--- config.mk ---
export PLATFORM = asap7
export DESIGN_NAME = lix_skid_buf
export DESIGN_NICKNAME = d
export VERILOG_FILES = /design/src/rtl/lix_skid_buf.sv
export SDC_FILE = /design/constraint.sdc
export NUM_CORES = 1
export LEC_CHECK = 0
export ABC_CLOCK_PERIOD_IN_PS = 250
export BUFFER_PORTS_ARGS = -buffer_cell BUFx2_ASAP7_75t_R
export CAP_MARGIN = 20
export CORE_MARGIN = 0.5
export CORE_UTILIZATION = 45
export CORNER = BC
export DETAILED_ROUTE_END_ITERATION = 7
export GPL_ROUTABILITY_DRIVEN = 0
export PLACE_DENSITY = 0.67
export SYNTH_ARGS = -nofsm -noshare
export SYNTH_HDL_FRONTEND = slang
export SYNTH_SLANG_ARGS = --single-unit
export TNS_END_PERCENT = 1
--- constraint.sdc ---
# times in ps, capacitances in fF
create_clock -name clk_i -period 250 [get_ports clk_i]
set_input_delay 37.5 -clock clk_i [delete_from_list [all_inputs] [get_ports clk_i]]
set_output_delay 37.5 -clock clk_i [all_outputs]
set_load 1 [all_outputs]
--- src/rtl/lix_skid_buf.sv ---
// Two-entry skid buffer: registered o_rdy, head entry drives o_z, a skid entry
// absorbs the one word that can arrive while downstream stalls.
module lix_skid_buf #(
    parameter int W = 32
) (
    input  logic         clk_i,
    input  logic         rst_ni,
    input  logic         i_flush,
    input  logic         i_vld,
    input  logic [W-1:0] i_x,
    output logic         o_rdy,
    output logic         o_vld,
    input  logic         i_rdy,
    output logic [W-1:0] o_z,
    output logic [1:0]   o_occ
);

    typedef enum logic [1:0] {
        EMPTY = 2'd0,
        BUSY  = 2'd1,
        FULL  = 2'd2
    } state_t;

    state_t         state_reg, state_next;
    logic [W-1:0]   main_reg, main_next;
    logic [W-1:0]   skid_reg, skid_next;
    logic           rdy_reg, rdy_next;
    logic           accept;
    logic           xfer;

    assign accept = i_vld & rdy_reg;
    assign xfer   = (state_reg != EMPTY) & i_rdy;

    always_ff @(posedge clk_i or negedge rst_ni) begin
        if (!rst_ni) begin
            state_reg <= EMPTY;
            main_reg  <= '0;
            skid_reg  <= '0;
            rdy_reg   <= 1'b0;
        end else begin
            state_reg <= state_next;
            main_reg  <= main_next;
            skid_reg  <= skid_next;
            rdy_reg   <= rdy_next;
        end
    end

    always_comb begin
        state_next = state_reg;
        main_next  = main_reg;
        skid_next  = skid_reg;
        case (state_reg)
            EMPTY: begin
                if (accept) begin
                    main_next  = i_x;
                    state_next = BUSY;
                end
            end
            BUSY: begin
                if (accept && xfer) begin
                    main_next = i_x;
                end else if (accept) begin
                    skid_next  = i_x;
                    state_next = FULL;
                end else if (xfer) begin
                    state_next = EMPTY;
                end
            end
            FULL: begin
                if (xfer) begin
                    main_next  = skid_reg;
                    state_next = BUSY;
                end
            end
            default: state_next = EMPTY;
        endcase
        // Flush drops occupancy only; stored words are left in place.
        if (i_flush) begin
            state_next = EMPTY;
            main_next  = main_reg;
            skid_next  = skid_reg;
        end
        rdy_next = (state_next != FULL);
    end

    assign o_rdy = rdy_reg;
    assign o_vld = (state_reg != EMPTY);
    assign o_z   = main_reg;
    assign o_occ = (state_reg == FULL) ? 2'd2 :
                   (state_reg == BUSY) ? 2'd1 : 2'd0;

endmodule

==> impl_metrics.csv, run 1 <==
group,metric,value,unit
run_status,status,"completed",
run,drv_cap,0,
global_routing,m4_usage,2.17,%
global_routing,gr-total-overflow,0,
setup_path,cp_max_fo,16,
clock_tree,root_buffer,"BUFx4",
synth,synth_top_area_share,48.6,%
floorplanning,die_w,11.8,um
synth,synthTopCellsByArea,"DFFASRHQNx1 (49%), AO21x1 (11%), OA22x2 (8.9%)",
clock_tree,cts_tree,"done",
min_path,hp-class,"in2async",
power_and_ir_drop,power.density,20600,nW/um2
global_routing,grt_first_pass_wirelength,1640,um
synth,synth_area,52.3,um2
floorplanning,dieHeight,11.8,um
detailed_routing,dr.pass1.iters,4,
global_routing,grtUsagem2,22.2,%
clock_tree,numCtsBuffers,9,
cells_and_area,area_growth,21.6,%
setup_path,end_kind,"output pin",
clock_tree,cts_buffer_depth,2,
synth,synth.distinct_cells,25,
clock_tree,hold_buffers,0,
cells_and_area,drive_gt1_share,28.1,%
placement,post-dp-hpwl,687,um
setup_path,path_buf_inv,4,
synth,synth_largest_area_cell,"DFFASRHQNx1",
synth,ys_seq_area_share,48.6,%
sta,slew_headroom,67.4,%
clock_tree,cts_htree_levels,3,
sta,hold_viol,0,
sta,setup_violations,0,
sta,fin_crit_sh,92.2,%
sta,timing.final.crit_period,230,ps
synth,synth_cells,378,
global_routing,grt_max_degree,40,
floorplanning,ios,73,
detailed_routing,drt-initial-drc-count,110,
setup_path,critPathKind,"reg2out",
sta,fmax,4340,MHz
sta,fin_tns_setup,0,ps
sta,worst_pin_slew,104,ps
detailed_routing,wl_per_cell,1.68,um
clock_tree,clk_pin_slew,16,ps
sta,rsz0062_at_grt,"false",
sta,slew_viol_final,0,
setup_path,cp_slowest_cell,"DFFASRHQNx1",
clock_tree,cts.sinks,67,
floorplanning,core,113,um2
clock_tree,postCtsSetupBuffers,0,
power_and_ir_drop,leakage,0.0296,uW
detailed_routing,vias,3775,
synth,ys.flop_type,"DFFASRHQNx1",
clock_tree,post_cts_resized,0,
floorplanning,start_util,46.5,%
global_routing,top_usage_layer,"M2",
global_routing,grt_pass1_vias,3648,
power_and_ir_drop,vdd_drop_max,6.72,mV
setup_path,critical_path.cell_chain,"INVx3 -> NAND2x1 -> BUFx3 -> INVx1 -> BUFx2",
global_routing,use_m3,18.3,%
sta,whs,4.08,ps
floorplanning,die_area,139,um2
detailed_routing,viasPerCell,6.31,
detailed_routing,wl,1000,um
setup_path,cp.required,213,ps
detailed_routing,drc,0,
floorplanning,rows,39,
global_routing,grt.total_usage,9.28,%
detailed_routing,drt.antenna.violating_nets,0,
setup_path,path_delay_family,"buffers and inverters",
cells_and_area,nFillCells,636,
setup_path,max_stage_delay,56,ps
clock_tree,clock_latency,46,ps
synth,yosys_warnings,1,
sta,fin_skew,2.74,ps
synth,avgSynthCellArea,0.138,um2
cells_and_area,nets,554,
synth,ys_ff_latch,67,
setup_path,start_kind,"flip-flop",
synth,synthArstFlopShare,100,%
cells_and_area,antenna_cells,0,
placement,place.port_buffers,72,
setup_path,crit_arrival,193,ps
final timing paths:
| path | endpoint | slack [ps] | start | depth (start not counted) |
|---|---|---|---|---|
| min | skid_reg[29]$_DFFE_PN0P_ | 4 | rst_ni | 1 |
| max in group asynchronous | skid_reg[21]$_DFFE_PN0P_ | 175 | rst_ni | 2 |
| max reg2reg | o_z[14]$_DFFE_PN0P_ | 36 | state_reg[0]$_DFF_PN0_ | 5 |
| min in group clk_i | skid_reg[19]$_DFFE_PN0P_ | 4 | i_x[19] | 2 |
| min reg2reg | skid_reg[12]$_DFFE_PN0P_ | 53 | skid_reg[12]$_DFFE_PN0P_ | 2 |
| max | o_occ[1] | 20 | state_reg[1]$_DFF_PN0_ | 5 |
area by class of cell:
class                   instances  area [um2]  area share, %
repair buffers                 89        6.91           10.9
inverters                      73        3.25           5.11
well taps                      78        2.27           3.58
flip-flops and latches         67        25.4           40.0
multi-input cells             210        20.8           32.8
tie cells                      67        2.93           4.61
clock buffers                  14        1.97           3.10
cells in the final DEF, fill, tap and decap left out, types with 2 or more instances in the layout:
cell type,Yosys,final
BUFx8,0,2
BUFx2,12,72
OA21x2,2,2
AND3x1,33,33
BUFx4,0,9
OA22x2,32,32
BUFx6f,9,3
INVx1,70,70
AO21x1,64,64
DFFASRHQNx1,67,67
TIEHIx1,1,67
BUFx12,0,3
INVx2,2,2
BUFx3,4,14
NAND2x1,34,34
OR4x1,2,2
NOR2x1,33,33
AOI21x1,2,2
power breakdown:
part | total (uW) | switching, uW | internal (uW)
sequential | 595 | 80.9 | 514
combinational | 373 | 166 | 207
clock | 341 | 139 | 202
total | 1310 | 385 | 923
synthesized netlist by cell type (2+ instances only):
cell type / instances
DFFASRHQNx1: 67
AO21x1: 64
BUFx4f: 2
BUFx3: 4
NOR2x1: 33
NAND2x1: 34
INVx2: 2
OA21x2: 2
AOI21x1: 2
BUFx6f: 9
OA22x2: 32
OR4x1: 2
AND3x1: 33
INVx1: 70
BUFx2: 12
worst register-to-register path, stage by stage (launching register included):
cell and delay, ps:
DFFASRHQNx1 52, BUFx3 29, NAND2x2 15, OR3x2 19, AO31x2 48, OA22x2 38
layer usage:
layer,part of all wire (%),vias to the layer above,wire [um]
M3,48,231,485
M2,39,2067,396
M1,-,1426,-
M6,0,0,0
M5,3.1,0,31
M7,0,-,0
M4,9.0,51,90
metrics by stage:
step	utilization (%)	setup slack, ps	std cells	area (um2)	power, uW
6_report	56.5	19.6	598	63.6	1310
5_1_grt	56.5	8.88	598	63.6	1350
4_1_cts	56.2	6.89	595	63.3	1310
3_5_place_dp	54.5	40.9	581	61.3	977
3_3_place_gp	54.5	43.9	581	61.3	972
2_1_floorplan	-	68.0	444	55.2	884
cell families after synthesis:
logic type | share of synthesized area [%]
flip-flops | 48.6
buffers and inverters | 11.5
AO/OA/AOI/OAI | 21.1
AND/OR/NAND/NOR | 18.7
other | 0.0836
Note: power is estimated with default switching activity, not from simulation.
==> run 2, diff against run 1 <==
--- a/config.mk
+++ b/config.mk
@@ -9,11 +9,11 @@
 export BUFFER_PORTS_ARGS = -buffer_cell BUFx2_ASAP7_75t_R
 export CAP_MARGIN = 20
 export CORE_MARGIN = 0.5
-export CORE_UTILIZATION = 45
+export CORE_UTILIZATION = 30
 export CORNER = BC
 export DETAILED_ROUTE_END_ITERATION = 7
 export GPL_ROUTABILITY_DRIVEN = 0
-export PLACE_DENSITY = 0.67
+export PLACE_DENSITY = 0.49
 export SYNTH_ARGS = -nofsm -noshare
 export SYNTH_HDL_FRONTEND = slang
 export SYNTH_SLANG_ARGS = --single-unit
==> run 2 against run 1 <==
  * Sequential share of layout area is 0.082 points lower
  * Flip-flop and latch count stayed put
  * Clock power is 2% lower
  * Power shrank 0.46%
  * Final cell count increased by 2.5%
  * Sequential power is essentially flat
  * Count of clock-buffer cells in the layout rose by 2
  * Highest routed layer unchanged
  * Hold slack worse by 0.60 ps
  * Critical path type unchanged
  * Critical endpoint unchanged
  * Via count rose by 0.98%
  * Register-to-register slack improved by 4 ps
==> impl_metrics.csv, run 2 (synthesis results as in run 1) <==
group,metric,value,unit
run_status,status,"completed",
detailed_routing,vias,3812,
min_path,hp-start,"i_x[7]",
clock_tree,clk_pin_slew,16,ps
sta,fin_tns_setup,0,ps
cells_and_area,nets,549,
setup_path,start_kind,"flip-flop",
power_and_ir_drop,leakage,0.0289,uW
floorplanning,ios,73,
cells_and_area,multi_input_area,20.8,um2
setup_path,max_stage_delay,64,ps
power_and_ir_drop,power.density,20400,nW/um2
placement,post-dp-hpwl,754,um
cells_and_area,layout_common_cells,"BUFx2 (75), INVx1 (70), DFFASRHQNx1 (67), TIEHIx1 (67), AO21x1 (64)",
cells_and_area,mostFrequentLayoutCell,"BUFx2",
global_routing,gr-total-overflow,0,
setup_path,r2r_setup_slack,40,ps
clock_tree,cts_htree_levels,3,
cells_and_area,drive_gt1_share,27.7,%
detailed_routing,viasPerCell,6.22,
setup_path,cp.required,213,ps
run,drv_cap,0,
detailed_routing,drt-initial-drc-count,105,
cells_and_area,post-route-cell-area,63.7,um2
sta,fin_crit_sh,92.5,%
sta,timing.final.crit_period,231,ps
setup_path,cp_max_fo,16,
detailed_routing,wl_per_cell,1.89,um
detailed_routing,dr.pass1.iters,2,
power_and_ir_drop,p_total,1300,uW
sta,slew_viol_final,0,
clock_tree,cts_buffer_depth,2,
clock_tree,postCtsSetupBuffers,0,
clock_tree,clock_latency,46,ps
floorplanning,die_area,202,um2
clock_tree,root_buffer,"BUFx4",
cells_and_area,area_growth,21.8,%
min_path,hp-class,"in2reg",
clock_tree,cts_tree,"done",
global_routing,grt.total_usage,7.41,%
setup_path,rr_startpoint,"state_reg[1]$_DFF_PN0_",
sta,fmax,4330,MHz
clock_tree,numCtsBuffers,9,
sta,rsz0062_at_grt,"false",
cells_and_area,antenna_cells,0,
setup_path,path_buf_inv,3,
detailed_routing,wl,1160,um
setup_path,path_delay_family,"flip-flops",
cells_and_area,seq_area,25.4,um2
floorplanning,core,170,um2
setup_path,critical_path.cell_chain,"INVx3 -> NAND2x1 -> INVx1 -> BUFx2",
floorplanning,rows,48,
sta,setup_violations,0,
cells_and_area,nFillCells,891,
setup_path,startpoint,"state_reg[1]$_DFF_PN0_",
clock_tree,cts.sinks,67,
floorplanning,start_util,30.8,%
global_routing,grt_pass1_vias,3568,
power_and_ir_drop,vdd_drop_max,3.46,mV
global_routing,grt_first_pass_wirelength,1820,um
placement,dpl_cell_area,61.7,um2
placement,place.port_buffers,72,
setup_path,critPathKind,"reg2out",
sta,worst_pin_slew,102,ps
clock_tree,hold_buffers,0,
setup_path,end_kind,"output pin",
global_routing,grt_max_degree,41,
detailed_routing,drc,0,
floorplanning,die_w,14.2,um
floorplanning,dieHeight,14.2,um
setup_path,crit_arrival,194,ps
clock_tree,post_cts_resized,0,
setup_path,cp_slowest_cell,"DFFASRHQNx1",
detailed_routing,drt.antenna.violating_nets,0,
sta,slew_headroom,68.1,%
sta,fin_skew,2.54,ps
sta,hold_viol,0,
[run 2: cell types whose count changed in the layout (fill, tap and decap cells not counted), sizes merged]
cell	before	now
BUF	103	100
[run 2: final cells by class]
type,instances,share of cell area [%]
Multi-Input combinational cell,210,32.7
Inverter,73,5.10
Clock buffer,16,3.07
Sequential cell,67,39.9
Tap cell,96,4.39
Timing Repair Buffer,84,10.3
Tie cell,67,4.60
[run 2: worst register-to-register path, stage delays in order (launching register included)]
cell and delay (ps):
DFFASRHQNx1 64, INVx3 29, OR4x1 19, AO31x2 51, OA22x2 34
[run 2: worst paths after layout]
path	end	depth (start not counted)
max in group asynchronous	skid_reg[3]$_DFFE_PN0P_	2
worst max register to register	o_z[31]$_DFFE_PN0P_	4
worst min register to register	skid_reg[8]$_DFFE_PN0P_	2
min in group asynchronous	skid_reg[24]$_DFFE_PN0P_	1
worst min-delay path	skid_reg[7]$_DFFE_PN0P_	2
worst max-delay path	o_occ[1]	4
[run 2: where the power goes]
part | switching (uW) | total (uW) | internal, uW | leakage, uW
clock | 144 | 335 | 190 | 0.00158
sequential | 81.2 | 595 | 514 | 0.00806
combinational | 166 | 373 | 207 | 0.0193
[run 2: metrics by stage]
stage	util [%]	hold WS (ps)	setup WS (ps)	instances
after floorplan	-	20.6	68.0	444
after global placement	36.3	52.8	46.7	597
after detailed placement	36.3	52.7	43.4	597
after CTS	37.5	1.45	16.6	613
after global routing	37.5	0.382	9.23	613
final	37.5	3.48	18.8	613
[run 2: routing by layer]
metal / global-route usage (%) / up-vias / wire length [um]
M4: 2.29 / 51 / 95
M5: 2.82 / 0 / 39
M6: 0 / 0 / 0
M3: 13.5 / 191 / 524
M2: 17.9 / 2152 / 498
M7: 0 / - / 0
M1: - / 1418 / -
==> run 3, diff against run 2 <==
--- a/config.mk
+++ b/config.mk
@@ -9,11 +9,11 @@
 export BUFFER_PORTS_ARGS = -buffer_cell BUFx2_ASAP7_75t_R
 export CAP_MARGIN = 20
 export CORE_MARGIN = 0.5
-export CORE_UTILIZATION = 30
+export CORE_UTILIZATION = 35
 export CORNER = BC
 export DETAILED_ROUTE_END_ITERATION = 7
 export GPL_ROUTABILITY_DRIVEN = 0
-export PLACE_DENSITY = 0.49
+export PLACE_DENSITY = 0.55
 export SYNTH_ARGS = -nofsm -noshare
 export SYNTH_HDL_FRONTEND = slang
 export SYNTH_SLANG_ARGS = --single-unit
==> run 3 against run 2 <==
  * Wire length is 3.0% lower
  * Die area decreased by 13%
  * Cell area rose by 0.62%
==> impl_metrics.csv, run 3 (synthesis results as in run 1) <==
group,metric,value,unit
global_routing,m4_usage,2.38,%
clock_tree,cts_tree,"done",
global_routing,grt.total_usage,8.00,%
sta,fin_tns_setup,0,ps
setup_path,r2r_cells,4,
sta,slew_viol_final,0,
setup_path,cp.required,213,ps
cells_and_area,area_growth,22.6,%
clock_tree,root_buffer,"BUFx4",
setup_path,critPathKind,"reg2out",
setup_path,path_buf_inv,4,
setup_path,critical_path.cell_chain,"INVx3 -> NAND2x1 -> BUFx3 -> INVx1 -> BUFx2",
run,drv_cap,0,
global_routing,top_usage_layer,"M2",
detailed_routing,drt-initial-drc-count,85,
detailed_routing,wl_per_cell,1.80,um
setup_path,cp_slowest_cell,"DFFASRHQNx1",
power_and_ir_drop,p_total,1250,uW
global_routing,use_m3,15.1,%
cells_and_area,mostFrequentLayoutCell,"BUFx2",
global_routing,grtUsagem2,18.7,%
detailed_routing,dr.pass1.iters,4,
setup_path,max_stage_delay,65,ps
detailed_routing,drt.antenna.violating_nets,0,
global_routing,gr-total-overflow,0,
sta,setup_violations,0,
sta,worst_pin_slew,102,ps
sta,fin_skew,3.09,ps
setup_path,end_kind,"output pin",
clock_tree,cts_htree_levels,3,
power_and_ir_drop,power.density,19500,nW/um2
floorplanning,die_w,13.2,um
setup_path,crit_arrival,201,ps
cells_and_area,layout_common_cells,"BUFx2 (87), INVx1 (70), DFFASRHQNx1 (67), TIEHIx1 (67), AO21x1 (64)",
cells_and_area,antenna_cells,0,
floorplanning,dieHeight,13.2,um
clock_tree,clock_latency,48,ps
floorplanning,ios,73,
cells_and_area,drive_gt1_share,29.7,%
sta,fmax,4200,MHz
global_routing,grt_max_degree,47,
power_and_ir_drop,vdd_drop_max,3.24,mV
floorplanning,die_area,175,um2
global_routing,grt_pass1_vias,3581,
detailed_routing,drc,0,
sta,slew_headroom,68.2,%
setup_path,start_kind,"flip-flop",
cells_and_area,nFillCells,837,
clock_tree,postCtsSetupBuffers,0,
setup_path,r2r_setup_slack,43,ps
sta,rsz0062_at_grt,"false",
detailed_routing,vias,3850,
floorplanning,rows,45,
setup_path,cp_max_fo,14,
floorplanning,start_util,35.4,%
sta,whs,1.97,ps
floorplanning,core,148,um2
sta,hold_viol,0,
placement,place.port_buffers,72,
power_and_ir_drop,leakage,0.0291,uW
clock_tree,cts_buffer_depth,2,
run_status,status,"completed",
global_routing,grt_first_pass_wirelength,1760,um
sta,fin_crit_sh,95.3,%
setup_path,path_delay_family,"buffers and inverters",
min_path,hp-class,"in2async",
setup_path,cp_num_cells,5,
cells_and_area,nets,564,
sta,timing.final.crit_period,238,ps
detailed_routing,wl,1120,um
clock_tree,numCtsBuffers,9,
clock_tree,clk_pin_slew,19,ps
detailed_routing,viasPerCell,6.19,
placement,post-dp-hpwl,731,um
clock_tree,cts.sinks,67,
## run 3: cell count changes in the layout (fill, tap and decap cells not counted)
cell    change
BUFx3       +2
BUFx6f      -2
BUFx12      -2
INVx4       +2
INVx5       +3
BUFx8       -2
INVx3       +2
BUFx2      +12
## run 3: what timing repair did
item	4_1_cts	5_1_grt
endpoints found under the hold margin	0	15
endpoints found under the setup margin	0	0
hold buffers	0	15
gates resized for setup	0	0
## run 3: metrics by stage
stage | instances | util (%) | instance area [um2] | setup slack (ps)
floorplan | 444 | - | 55.2 | 68.0
global placement | 591 | 41.6 | 61.5 | 48.7
detailed placement | 591 | 41.6 | 61.5 | 48.2
CTS | 607 | 42.7 | 63.0 | 10.8
global route | 622 | 43.4 | 64.1 | 2.74
finish | 622 | 43.4 | 64.1 | 11.8
## run 3: layout make-up
type | instances | area (um2) | area share (%)
Timing Repair Buffer | 99 | 7.51 | 11.7
Clock inverter | 7 | 0.627 | 0.978
Tie cell | 67 | 2.93 | 4.57
Inverter | 73 | 3.25 | 5.07
Multi-Input combinational cell | 210 | 20.8 | 32.5
Sequential cell | 67 | 25.4 | 39.6
Clock buffer | 9 | 0.919 | 1.43
Tap cell | 90 | 2.62 | 4.09
## run 3: final timing paths
kind	startpoint	end
min reg2reg	skid_reg[27]$_DFFE_PN0P_	skid_reg[27]$_DFFE_PN0P_
max reg2reg	state_reg[1]$_DFF_PN0_	o_z[2]$_DFFE_PN0P_
min in group clk_i	i_x[17]	skid_reg[17]$_DFFE_PN0P_
max	state_reg[1]$_DFF_PN0_	o_occ[1]
min	rst_ni	skid_reg[28]$_DFFE_PN0P_
max in group asynchronous	rst_ni	skid_reg[31]$_DFFE_PN0P_
## run 3: metal layers
metal  wire (um)  vias to the layer above
M1             -                     1448
M2           472                     2141
M3           527                      208
M4            84                       53
M5            39                        0
M6             0                        0
M7             0                        -
## run 3: power by group
part	leakage, uW	internal [uW]	switching [uW]	total (uW)
clock	0.00116	105	172	277
combinational	0.0198	210	168	378
sequential	0.00806	513	81.6	595
